`src/rtl/gp_timer_arbiter.sv`:
```
// gp_timer_arbiter: round-robin sharing of one external gp_timer among NUM_REQ requesters.
// One requester is granted at a time; the block pulses the timer start and returns a done pulse on timeout.
module gp_timer_arbiter #(
  parameter  int NUM_REQ = 4,
  localparam int ID_W    = $clog2(NUM_REQ)
) (
  input  logic               i_clk,
  input  logic               i_rst,
  input  logic [NUM_REQ-1:0] i_req,
  output logic [NUM_REQ-1:0] o_gnt,
  output logic [ID_W-1:0]    o_gnt_id,
  output logic [NUM_REQ-1:0] o_done,
  output logic               o_busy,
  output logic               o_tmr_start,
  input  logic               i_tmr_timeout
);

  typedef enum logic [1:0] {IDLE, ARM, WAIT, DONE} state_e;

  state_e             state_q, state_d;
  logic [NUM_REQ-1:0] gnt_q, gnt_d;
  logic [NUM_REQ-1:0] done_q, done_d;
  logic [NUM_REQ-1:0] served_q, served_d;
  logic [ID_W-1:0]    gnt_id_q, gnt_id_d;
  logic [ID_W-1:0]    last_q, last_d;
  logic               busy_q, busy_d;
  logic               tmr_start_q, tmr_start_d;

  logic [NUM_REQ-1:0] eligible;
  logic               found;
  logic [ID_W-1:0]    winner;
  logic [ID_W-1:0]    idx;

  // Round-robin search starting just after the last winner, wrapping around.
  always_comb begin
    eligible = i_req & ~served_q;
    found    = 1'b0;
    winner   = '0;
    idx      = '0;
    for (int k = 1; k <= NUM_REQ; k++) begin
      idx = ID_W'((int'(last_q) + k) % NUM_REQ);
      if (!found && eligible[idx]) begin
        found  = 1'b1;
        winner = idx;
      end
    end
  end

  always_comb begin
    state_d     = state_q;
    gnt_d       = gnt_q;
    gnt_id_d    = gnt_id_q;
    done_d      = '0;
    busy_d      = busy_q;
    tmr_start_d = 1'b0;
    last_d      = last_q;
    served_d    = served_q & i_req;
    unique case (state_q)
      IDLE: begin
        if (found) begin
          state_d     = ARM;
          gnt_d       = NUM_REQ'(1) << winner;
          gnt_id_d    = winner;
          last_d      = winner;
          tmr_start_d = 1'b1;
          busy_d      = 1'b1;
        end
      end
      ARM: begin
        // A stale timeout from the previous run is deliberately not looked at here.
        if (!i_req[gnt_id_q]) begin
          state_d = IDLE;
          gnt_d   = '0;
          busy_d  = 1'b0;
        end else begin
          state_d = WAIT;
        end
      end
      WAIT: begin
        if (!i_req[gnt_id_q]) begin
          state_d = IDLE;
          gnt_d   = '0;
          busy_d  = 1'b0;
        end else if (i_tmr_timeout) begin
          state_d = DONE;
          done_d  = gnt_q;
        end
      end
      DONE: begin
        state_d  = IDLE;
        gnt_d    = '0;
        busy_d   = 1'b0;
        served_d = (served_q | gnt_q) & i_req;
      end
      default: begin
        state_d = IDLE;
        gnt_d   = '0;
        busy_d  = 1'b0;
      end
    endcase
  end

  always_ff @(posedge i_clk or negedge i_rst) begin
    if (!i_rst) begin
      state_q     <= IDLE;
      gnt_q       <= '0;
      gnt_id_q    <= '0;
      done_q      <= '0;
      busy_q      <= 1'b0;
      tmr_start_q <= 1'b0;
      last_q      <= ID_W'(NUM_REQ - 1);
      served_q    <= '0;
    end else begin
      state_q     <= state_d;
      gnt_q       <= gnt_d;
      gnt_id_q    <= gnt_id_d;
      done_q      <= done_d;
      busy_q      <= busy_d;
      tmr_start_q <= tmr_start_d;
      last_q      <= last_d;
      served_q    <= served_d;
    end
  end

  assign o_gnt       = gnt_q;
  assign o_gnt_id    = gnt_id_q;
  assign o_done      = done_q;
  assign o_busy      = busy_q;
  assign o_tmr_start = tmr_start_q;

endmodule
```
`config.mk`:
```
export PLATFORM = asap7
export DESIGN_NAME = gp_timer_arbiter
export DESIGN_NICKNAME = d
export VERILOG_FILES = /design/src/rtl/gp_timer_arbiter.sv
export SDC_FILE = /design/constraint.sdc
export NUM_CORES = 1
export LEC_CHECK = 0
export ABC_AREA = 1
export BUFFER_PORTS_ARGS = -buffer_cell BUFx4_ASAP7_75t_R
export CORE_MARGIN = 1
export CORE_UTILIZATION = 58
export CORNER = TC
export CTS_CLUSTER_SIZE = 30
export DETAILED_ROUTE_END_ITERATION = 8
export GPL_TIMING_DRIVEN = 0
export HOLD_SLACK_MARGIN = 3.0
export PLACE_DENSITY = 0.92
export SETUP_SLACK_MARGIN = 10.0
export SLEW_MARGIN = 20
export SYNTH_ARGS = -nofsm -noshare
export SYNTH_HDL_FRONTEND = slang
export SYNTH_SLANG_ARGS = --single-unit
```
`constraint.sdc`:
```
# times in ps, capacitances in fF
create_clock -name i_clk -period 360 [get_ports i_clk]
set_clock_uncertainty 15 [all_clocks]
set_input_delay 72 -clock i_clk [delete_from_list [all_inputs] [get_ports i_clk]]
set_output_delay 72 -clock i_clk [all_outputs]
set_load 2 [all_outputs]
```
## Yosys cells after proc, flatten, opt, wreduce, memory -nomap -nowiden

Index checks and enable logic that the tools add are counted.

- Register bits: 20
- Output and inout bits: 12
- Logic and storage cells: 75

- $add $sub $neg: 4
- Magnitude comparators: 5
- Eq/ne operators: 6
- Shifts and indexed selects: 1
- Mux-type cells: 35
- Bitwise operators: 5
- Reductions and logical operators: 11

Operator list:

| kind | count |
|---|---|
| 4-bit two-way mux | 6 |
| 2-bit two-way mux | 8 |
| 2-bit by 3-bit < comparator with 1-bit output (second input constant) | 5 |
| 1-bit two-way mux | 13 |
| 4-bit AND | 3 |
| 4-bit case mux with 3 select lines | 1 |
| 1-bit binary-select mux with 2-bit select | 5 |
| 2-bit case mux with 4 select lines | 1 |
| 2-bit AND reduction | 3 |
| 2-bit by 1-bit adder with 2-bit output (second input constant) | 2 |
| 2-bit adder (second input constant) | 2 |
| 2-bit equality test (second input constant) | 2 |
| 2-bit != test (second input constant) | 2 |
| 4-bit inverter | 1 |
| 4-bit bitwise OR | 1 |
| 1-bit by 2-bit left shift with 4-bit output (first input constant) | 1 |
| 1-bit logical AND | 3 |
| 1-bit zero test | 3 |
| 3-bit != test (second input constant) | 1 |
| 1-bit case mux with 3 select lines | 1 |
| 2-bit by 1-bit equality test with 1-bit output (second input constant) | 1 |
| 2-bit zero test | 1 |
| 2-bit OR reduction | 1 |

## Longest topological paths before layout

Gate-level depths: netlist (run 1).

- Depth after elaboration: 17
- Depth in mapped cells: 10

## Worst setup path after synthesis (run 1)

OpenSTA, ideal clock, no wires.

- Kind: register -> register
- Start point: register last_q[0]
- End point: register gnt_id_q[1], in the netlist o_gnt_id[1]
- Setup time: 27.9 ps
- Arrival: 271.4 ps
- Data required time: 317.1 ps
- Slack: 45.7 ps
- Stages on the path, launching flop included: 10
- Buffers on the path: 0
- Cells stage by stage: DFFASRHQNx1 INVx4 AOI21x1 NOR2x1 NOR2x1 AND2x4 NOR2x2 INVx2 AO21x2 OAI21x1

- Cells in the longest elaborated chain, start to end: 14
- Elaborated cells between the ends (all ways): 27
- Classes of those cells: 4 x add/sub; 16 x mux; 7 x reduce/logical

RTL lines:

| what | RTL line | source |
|---|---|---|
| start: declaration | 25 | `logic [ID_W-1:0] last_q, last_d;` |
| start signal: assignment | 111 | `last_q <= ID_W'(NUM_REQ - 1);` |
| start signal: assignment | 120 | `last_q <= last_d;` |
| 2-bit by 1-bit adder with 2-bit output | 41 | `idx = ID_W'((int'(last_q) + k) % NUM_REQ);` |
| 1-bit binary-select mux with 2-bit select | 42 | `if (!found && eligible[idx]) begin` |
| 1-bit two-way mux (implied by the code) | 42 |  |
| 1-bit two-way mux | 42 |  |
| 1-bit zero test | 42 |  |
| 1-bit logical AND | 42 |  |
| 1-bit two-way mux | 42 |  |
| 1-bit zero test | 42 |  |
| 1-bit logical AND | 42 |  |
| 1-bit two-way mux | 42 |  |
| 1-bit zero test | 42 |  |
| 1-bit logical AND | 42 |  |
| 1-bit two-way mux | 42 |  |
| 2-bit AND reduction (no source line) | - |  |
| end signal: assignment | 116 | `gnt_id_q <= gnt_id_d;` |
| end: declaration | 24 | `logic [ID_W-1:0] gnt_id_q, gnt_id_d;` |

Several ways; a longest one is shown, not always the timed one. The select of a mux whose other input is x is not followed.
A chain may end at the register's enable or synchronous reset.

## Worst setup path in the final report (run 1)

- Start point: register last_q[0]
- End point: register gnt_q[1], in the netlist o_gnt[1]

- Cells in the longest elaborated chain, start to end: 16
- Elaborated cells between the ends (all ways): 31
- Classes of those cells: 4 x add/sub; 1 x eq/ne; 1 x shift; 18 x mux; 7 x reduce/logical

RTL lines:

| what | RTL line | source |
|---|---|---|
| 2-bit by 1-bit adder with 2-bit output | 41 |  |
| 1-bit binary-select mux with 2-bit select | 42 |  |
| 1-bit two-way mux (implied by the code) | 42 |  |
| 1-bit two-way mux | 42 |  |
| 1-bit zero test | 42 |  |
| 1-bit logical AND | 42 |  |
| 1-bit two-way mux | 42 |  |
| 1-bit zero test | 42 |  |
| 1-bit logical AND | 42 |  |
| 1-bit two-way mux | 42 |  |
| 1-bit zero test | 42 |  |
| 1-bit logical AND | 42 |  |
| 2-bit two-way mux | 42 |  |
| 1-bit by 2-bit left shift with 4-bit output | 62 | `gnt_d = NUM_REQ'(1) << winner;` |
| 4-bit two-way mux | 60 | `if (found) begin` |
| 4-bit case mux with 3 select lines | 58 | `unique case (state_q)` |
| end signal: assignment | 115 | `gnt_q <= gnt_d;` |
| end: declaration | 21 | `logic [NUM_REQ-1:0] gnt_q, gnt_d;` |

Several ways; a longest one is shown, not always the timed one. The select of a mux whose other input is x is not followed.

==> results of run 1 <==
final timing paths:
path,startpoint,to,slack [ps],cells after the start
max,last_q[0],o_gnt[1],23,10
min,i_rst,o_gnt[1],8,1
max reg2reg,last_q[0],o_gnt[1],23,10
min reg2reg,o_gnt_id[1],o_gnt_id[1],45,1
max in group asynchronous,i_rst,last_q[0],284,1
min in group i_clk,i_req[3],served_q[3],34,2
Yosys cell counts (2+ instances only):
cell	instances	area, sq um
DFFASRHQNx1	20	7.58
NOR2x2	4	0.583
AO21x1	2	0.175
NAND2x1	19	1.66
NOR2x1	8	0.700
OAI21x1	23	2.68
INVx2	3	0.175
INVx1	21	0.919
OA21x2	2	0.204
NAND3x1	5	0.802
AND2x2	9	0.787
AOI21x1	17	1.98
logic make-up (layout without fill, tap and decap cells):
family	after synthesis	in the layout
simple gates	49	49
compound gates	46	46
flops	20	20
buf+inv	27	49
other cells	1	20
xor+xnor	2	2
layer usage:
| metal | part of all wire, % | up-vias | routed length [um] | track usage (%) |
|---|---|---|---|---|
| M6 | 0 | 0 | 0 | 0 |
| M1 | - | 523 | - | - |
| M7 | 0 | - | 0 | 0 |
| M5 | 1.4 | 0 | 5 | 1.44 |
| M2 | 32 | 726 | 113 | 16.7 |
| M3 | 56 | 85 | 199 | 18.3 |
| M4 | 11 | 12 | 39 | 1.60 |
power groups by stage:
stage	combinational, mW	clock [mW]	sequential (mW)
floorplan	0.252	0	0.0957
global placement	0.289	0	0.0972
detailed placement	0.297	0	0.0982
CTS	0.298	0.0308	0.0963
global route	0.311	0.0330	0.0976
finish	0.298	0.0313	0.0963
per-stage QoR:
step,total power [mW],setup slack [ps],hold WS [ps],util (%)
final,0.425,23.5,8.05,72.9
after CTS,0.425,25.0,8.92,72.9
after global routing,0.442,12.7,6.37,72.9
after detailed placement,0.395,25.5,48.3,72.0
after floorplan,0.348,45.7,30.3,-
after global placement,0.386,29.8,47.0,72.0
area by class of cell:
type	count	area [sq um]	share of cell area [%]
Tap cell	42	1.22	5.13
Inverter	25	1.18	4.95
Tie cell	20	0.875	3.67
Clock inverter	1	0.0729	0.305
Timing Repair Buffer	18	1.84	7.70
Sequential cell	20	7.58	31.8
Clock buffer	3	0.219	0.916
Multi-Input combinational cell	97	10.5	44.2
Buffer	2	0.335	1.41
state kept, by name, summed over array words and instances, names as in the netlist:
name,cells
served_q,4
o_done,4
o_busy,1
o_gnt_id,2
last_q,2
o_gnt,4
o_tmr_start,1
state_q,2
worst max-delay path: cells and delay by family, from the launching register on:
| family | cells | cell delay (ps) |
|---|---|---|
| buffers and inverters | 3 | 65 |
| AO/OA/AOI/OAI | 5 | 95 |
| AND/OR/NAND/NOR | 2 | 45 |
| flip-flops | 1 | 96 |
==> results.md, run 1 <==
* First-pass GRT wire length at about 600 um
* Fmax achieved at between 2000 and 3000 MHz
* # DRC at 0
* Clock share of power at about 7.4%
* Core ar. at between 30 and 40 sq um
* Post-CTS Setup Repair Bufs at 0
* Final HPWL DP at ~300 um
* Power Density at between 15000 and 20000 nW/um^2
* Post-Route WL at around 360 um
* WL/cell at 1.57 um
* Vias at 1346
* CTS Buffer Depth at 2
* Internal at 0.197 mW
* Worst Hold Class: in2async
* Simple-Gate Fraction of Synth Area at 25.2%
* Clock transition at path regs at about 38 ps
* Post-synth cell types at 24
* Largest family of logic cells by synthesized area: compound AO/OA/AOI/OAI gates
* PostCTS Resize Cnt at 0
* Startpoint types: flop
* Vias in the first global route at ~1300
* Max-slew violation count at 0
* Syn Area/Cell at roughly 0.14 sq um
* Crit-path slowest cell: DFFASRHQNx1
* Share of layout cells above drive strength 1 at about a quarter
* Most used cell along the critical path: AOI21x1
* Nets at between 150 and 200
* TritonCTS Sinks at 20
* Worst path cell trace: BUFx12f, AOI21x1, INVx1, AOI21x1, NOR2x1, NOR2x1, INVx1, AOI21x1, OAI21x1, OAI21x1
* Antenna Nets Post-Route at 0
* # H-tree levels at 1
* Post-synthesis adder-cell area fraction at 0%
* Initial DRC Count at a little under 50
* CTS Root Cell: BUFx2
* Largest net degree at the start of global routing at 21
* Die Width at 7.83 um
* Die ar. at roughly 61 sq um
* CTS tree: done
* Hold buffer count at cts at 0
* Combinational power share at a little over two thirds
* Post-synthesis xor/xnor area fraction at under 10%
* DR pass1 iterations at 3
* Net Sw Power at 0.228 mW
* CTS buffer count at 3
* Synth Flop Type: DFFASRHQNx1
* Final min period at around 340 ps
* Most frequent cells in the layout: OAI21x1, INVx1, DFFASRHQNx1, TIEHIx1, NAND2x1
* Routability Congestion at approximately 0.5
* Via density at 5.90
* Gate Count Post-Synth at 145
* Post-route cell area at 23.9 sq um
* GR Util All Layers at under 10%
* Slew @ Worst Pin at 80.0 ps
* Seq/Total Area, Yosys at between 30% and 40%
* Fraction of registers with async set/reset at 100%
* Yosys reg bits at 20
* Worst Path Max Fanout at 10
* WP data required at 375 ps
* Dpl cell area at 23.6 sq um
* Crit path DAT at roughly 350 ps
* Worst vdd ir at 10.7 mV
* Worst slew margin at between 70% and 80%
* Final hold vios at 0
* CP max stage delay at around 96 ps
* Sequential power share at 22.6%
* Area grow syn2layout at 21.3%
* Remaining Overflow, GRT at 0
* Count of warnings emitted by yosys at 1
* Die H at about 7.8 um
* Cell Area, Synth at 19.7 sq um
* Fill count at ~170
* Lkg Pwr at 16.1 nW
* Row cnt at 21
* Critical path type: reg2reg
* Status: complete, no violations
* Sw frac at a little over half
* Fin crit share at between 90 and 100%
* Port bufs at 18
* Fin Setup TNS at 0 ps
* Commonest non-fill, non-tap cell in the layout: OAI21x1
* Compound-Gate Fraction of Synth Area at between 20% and 30%
* Setup Viol. Count Final at 0
* Max_cap viols at 0
* Worst-Skew Late Latency at about 48 ps
* Placed Cells incl. Taps at about 220
* IO Pins at 19
* Initial Util at about 60%
* Finished Layout Cells at around 230
* CP endpoint kind: flop
* Diode count at 0
* RSZ-0062 raised after global routing: false
Note: power is estimated with default switching activity, not from simulation.
==> inputs of run 2 (changes only) <==
--- a/config.mk
+++ b/config.mk
@@ -7,14 +7,16 @@
 export LEC_CHECK = 0
 export ABC_AREA = 1
 export BUFFER_PORTS_ARGS = -buffer_cell BUFx4_ASAP7_75t_R
+export CELL_PAD_IN_SITES_DETAIL_PLACEMENT = 0
+export CELL_PAD_IN_SITES_GLOBAL_PLACEMENT = 2
 export CORE_MARGIN = 1
-export CORE_UTILIZATION = 58
+export CORE_UTILIZATION = 38
 export CORNER = TC
 export CTS_CLUSTER_SIZE = 30
 export DETAILED_ROUTE_END_ITERATION = 8
 export GPL_TIMING_DRIVEN = 0
 export HOLD_SLACK_MARGIN = 3.0
-export PLACE_DENSITY = 0.92
+export PLACE_DENSITY = 0.91
 export SETUP_SLACK_MARGIN = 10.0
 export SLEW_MARGIN = 20
 export SYNTH_ARGS = -nofsm -noshare
==> results.md, run 2 (same netlist as run 1, synthesis figures left out) <==
* Status: complete, no violations
* Most frequent cells in the layout: OAI21x1, INVx1, DFFASRHQNx1, TIEHIx1, NAND2x1
* Antenna Nets Post-Route at 0
* CTS buffer count at 3
* Wire length on M2 at around 140 um
* Final hold vios at 0
* Initial Util at between 30% and 40%
* Slew @ Worst Pin at 77.4 ps
* Max layer used: M5
* Final min period at between 300 and 400 ps
* Finished Layout Cells at 238
* Fin Setup TNS at 0 ps
* Die ar. at around 85 sq um
* Reg-to-reg critical path startpoint: last_q[0]
* DR pass1 iterations at 4
* Crit path DAT at between 300 and 400 ps
* Fmax achieved at slightly below 3000 MHz
* CTS Root Cell: BUFx2
* Hold buffer count at cts at 0
* Worst slew margin at between 70 and 80%
* Diode count at 0
* Commonest non-fill, non-tap cell in the layout: OAI21x1
* Die Width at 9.20 um
* WP data required at between 300 and 400 ps
* PostCTS Resize Cnt at 0
* Fill count at 270
* Die H at 9.20 um
* Area grow syn2layout at 22.7%
* Worst Hold Class: in2async
* Critical path type: reg2reg
* Vias at between 1000 and 1500
* Routability Congestion at ~0.50
* Post-CTS Setup Repair Bufs at 0
* Via density at around 5.4
* RSZ-0062 raised after global routing: false
* M3 Routed Length at between 150 and 200 um
* Vias in the first global route at 1296
* Fin crit share at ~93%
* Largest net degree at the start of global routing at 21
* Placed Cells incl. Taps at 234
* Worst reg2reg path depth at 10
* Post-Place Setup Slack at 22.7 ps
* Row cnt at 26
* Max_cap viols at 0
* Area occupied by multi-input gates at 10.5 sq um
* Port bufs at 18
* Final HPWL DP at between 200 and 300 um
* Worst-Skew Late Latency at about 48 ps
* Register area at ~7.6 sq um
* Share of layout cells above drive strength 1 at between 20% and 30%
* CP endpoint kind: flop
* Power Density at around 17000 nW/um^2
* IO Pins at 19
* First-pass GRT wire length at a little under 600 um
* Remaining Overflow, GRT at 0
* Nets at slightly below 200
* M4 wire length at 25 um
* FF-to-FF End: o_gnt[3]
* WHS at between 8 and 9 ps
* CTS Buffer Depth at 2
* CTS tree: done
* Max-slew violation count at 0
* Lkg Pwr at between 15 and 20 nW
* WL/cell at ~1.4 um
* Post-Route WL at about 340 um
* # DRC at 0
* PnR worst setup slack at between 20 and 25 ps
* # H-tree levels at 1
* GR Util All Layers at approximately 5.4%
* Setup Viol. Count Final at 0
* Worst Path Max Fanout at 10
* Startpoint types: flop
* Worst vdd ir at roughly 2.8 mV
* Register-to-register setup slack at about 25 ps
* Clock transition at path regs at approximately 37 ps
* TritonCTS Sinks at 20
* Initial DRC Count at 10
* Core ar. at 50.0 sq um
-- run 2: cell counts in the layout (fill, tap and decap cells not counted) --
No cell type changed its count.
-- run 2: power breakdown --
part           switching, mW  internal (mW)
registers             0.0184         0.0767
logic                  0.182          0.111
clock network         0.0215        0.00983
-- run 2: layer usage --
layer | global-route usage [%] | vias to the layer above
M1 | - | 523
M2 | 12.8 | 693
M4 | 1.57 | 15
M7 | 0 | -
M6 | 0 | 0
M3 | 10.3 | 56
M5 | 1.74 | 0
-- run 2: layout make-up --
| type | instances | area share [%] |
|---|---|---|
| clock inverters | 1 | 0.302 |
| tie cells | 20 | 3.62 |
| well taps | 52 | 6.28 |
| repair buffers | 18 | 7.60 |
| multi-input cells | 97 | 43.6 |
| plain buffers | 2 | 1.39 |
| inverters | 25 | 4.89 |
| clock buffers | 3 | 0.905 |
| flip-flops and latches | 20 | 31.4 |
-- run 2: metrics by stage --
step / cell area, sq um / utilization [%] / total power, mW
after floorplan: 20.5 / - / 0.348
after global placement: 23.9 / 47.7 / 0.389
after detailed placement: 23.9 / 47.7 / 0.393
after CTS: 24.2 / 48.3 / 0.424
after global routing: 24.2 / 48.3 / 0.439
final: 24.2 / 48.3 / 0.419
-- run 2: how the worst max path moves through the flow --
stage / startpoint / endpoint / slack, ps
after detailed placement: last_q[0] / last_q[1] / 23
after global placement: last_q[0] / last_q[1] / 26
final: last_q[0] / o_gnt[3] / 25
after floorplan: last_q[0] / o_gnt_id[1] / 46
after CTS: last_q[0] / o_gnt[1] / 24
after global routing: last_q[0] / o_gnt[1] / 10
-- run 2: critical path, stage by stage, from the launching register on --
cell and delay (ps):
DFFASRHQNx1 95, BUFx12f 36, AOI21x1 23, INVx1 16, AOI21x1 14, NOR2x1 24, NOR2x1 20, INVx1 13
AOI21x1 14, OAI21x1 24, OAI21x1 19
==> inputs of run 3 (changes only) <==
--- a/config.mk
+++ b/config.mk
@@ -5,19 +5,19 @@
 export SDC_FILE = /design/constraint.sdc
 export NUM_CORES = 1
 export LEC_CHECK = 0
-export ABC_AREA = 1
 export BUFFER_PORTS_ARGS = -buffer_cell BUFx4_ASAP7_75t_R
 export CELL_PAD_IN_SITES_DETAIL_PLACEMENT = 0
 export CELL_PAD_IN_SITES_GLOBAL_PLACEMENT = 2
 export CORE_MARGIN = 1
-export CORE_UTILIZATION = 38
+export CORE_UTILIZATION = 37
 export CORNER = TC
 export CTS_CLUSTER_SIZE = 30
 export DETAILED_ROUTE_END_ITERATION = 8
 export GPL_TIMING_DRIVEN = 0
 export HOLD_SLACK_MARGIN = 3.0
-export PLACE_DENSITY = 0.91
+export PLACE_DENSITY = 0.9
 export SETUP_SLACK_MARGIN = 10.0
+export SKIP_LAST_GASP = 1
 export SLEW_MARGIN = 20
 export SYNTH_ARGS = -nofsm -noshare
 export SYNTH_HDL_FRONTEND = slang
==> results.md, run 3 <==
* Worst slew margin at 82.3%
* Final min period at ~260 ps
* Max_cap viols at 0
* Critical path type: reg2out
* CP max stage delay at 81 ps
* GR Util All Layers at slightly above 5%
* Buffers & Inverters on Critical Path at 2
* Lkg Pwr at around 12 nW
* Remaining Overflow, GRT at 0
* Die Width at approximately 8.3 um
* Fill count at around 220
* Fraction of registers with async set/reset at 100%
* Power Density at between 10000 and 15000 nW/um^2
* PnR worst setup slack at slightly below 100 ps
* WP data required at around 270 ps
* Synth Flop Type: DFFASRHQNx1
* CTS tree: done
* Top post-synthesis cells by area: DFFASRHQNx1, AO32x1, NOR2x1
* Post-Place Setup Slack at 85.0 ps
* Die ar. at roughly 69 sq um
* Cell Area, Synth at approximately 15 sq um
* Final HPWL DP at 213 um
* Wire length on M2 at slightly above 100 um
* Post-synth top cells: DFFASRHQNx1, INVx1, NOR2x1
* First-pass GRT wire length at 436 um
* Nets at between 100 and 150
* Vias at 1026
* Crit-path slowest cell: DFFASRHQNx1
* Setup Viol. Count Final at 0
* Via density at 5.61
* Syn Area/Cell at around 0.15 sq um
* Fin util at between 50% and 60%
* # H-tree levels at 1
* M3 Routed Length at approximately 140 um
* Yosys top cell by area: DFFASRHQNx1
* Largest net degree at the start of global routing at 21
* Register area at approximately 7.6 sq um
* DR pass1 iterations at 2
* Vias in the first global route at between 900 and 1000
* Die H at 8.28 um
* Count of warnings emitted by yosys at 1
* Seq/Total Area, Yosys at 51.9%
* CTS buffer count at 3
* IO Pins at 19
* Core ar. at roughly 37 sq um
* Port bufs at 18
* Routability Congestion at ~0.46
* Max-slew violation count at 0
* CTS Buffer Depth at 2
* Initial DRC Count at 35
* Gate Count Post-Synth at slightly below 100
* Worst Hold Class: in2async
* Max layer used: M5
* TritonCTS Sinks at 20
* Worst-Skew Late Latency at approximately 46 ps
* Row cnt at 22
* Top cell type's share of synthesized area at 51.9%
* Worst path cell trace: INVx1, BUFx4
* RSZ-0062 raised after global routing: false
* CTS Root Cell: BUFx2
* Post-CTS Setup Repair Bufs at 0
* Clock transition at path regs at between 30 and 40 ps
* Post-synth cell types at 22
* Slew @ Worst Pin at 56.7 ps
* M4 wire length at between 15 and 20 um
* Startpoint types: flop
* Initial Util at roughly 40%
* Largest delay share family, worst path: flip-flops
* Post-Route WL at 270 um
* PostCTS Resize Cnt at 0
* CP endpoint kind: output port
* Fin crit share at about three quarters
* Diode count at 0
* Worst Path Max Fanout at 5
* Area grow syn2layout at 29.8%
* Hold buffer count at cts at 0
* # DRC at 0
* Antenna Nets Post-Route at 0
* Status: complete, no violations
* Most frequent cells in the layout: DFFASRHQNx1, TIEHIx1, BUFx4, INVx1, NOR2x1
* Fmax achieved at about 3800 MHz
* WL/cell at approximately 1.5 um
* Crit path DAT at about 180 ps
* Fin Setup TNS at 0 ps
* Share of layout cells above drive strength 1 at between 30% and 40%
* Worst vdd ir at roughly 3.3 mV
* Yosys reg bits at 20
* Final hold vios at 0
* Area occupied by multi-input gates at 6.02 sq um
* Most common cell in the netlist: DFFASRHQNx1
* WHS at ~11 ps
==> run 3: cell families (layout without fill, tap and decap cells) <==
family                 after synthesis  count (layout)  synth area share, %
AOI/OAI and AO/OA                   28              28                 21.5
buffers and inverters               19              41                 6.49
DFF                                 20              20                 51.9
other                                1              20                0.300
and+or+nand+nor                     30              30                 19.8
==> run 3: layer usage <==
| metal | GRT usage (%) | up-vias |
|---|---|---|
| M3 | 10.8 | 39 |
| M6 | 0 | 0 |
| M5 | 1.53 | 0 |
| M2 | 10.8 | 583 |
| M4 | 1.65 | 14 |
| M7 | 0 | - |
| M1 | - | 390 |
==> run 3: final cells by class <==
class                   count  share of cell area (%)
plain buffers               1                   0.616
clock buffers               4                    2.08
inverters                  18                    4.39
multi-input cells          58                    31.8
flip-flops and latches     20                    40.0
well taps                  44                    6.77
tie cells                  20                    4.62
repair buffers             18                    9.70
==> run 3: path summary, 6_finish.rpt <==
check                            start     endpoint  slack (ps)  depth (start not counted)
max                        o_gnt_id[0]  o_gnt_id[0]          96                          2
min in group i_clk            i_req[2]  served_q[2]          35                          2
max in group asynchronous        i_rst    last_q[1]         282                          1
min reg2reg                   o_gnt[1]    o_done[1]          49                          1
max reg2reg                served_q[1]     o_gnt[0]         102                          5
min                              i_rst  served_q[1]          11                          1
==> run 3: report_power, final <==
group          internal, mW  leakage [nW]  switching (mW)
Clock                0.0179         0.443          0.0199
Sequential           0.0795          3.13          0.0186
Combinational        0.0698          8.46          0.0684
Total                 0.167          12.0           0.107
==> run 3: through the flow <==
stage          std cells  total power, mW  cell area, sq um
3_3_place_gp         179            0.238              18.5
3_5_place_dp         179            0.239              18.5
6_report             183            0.274              18.9
2_1_floorplan        117            0.203              15.4
4_1_cts              183            0.276              18.9
5_1_grt              183            0.286              18.9
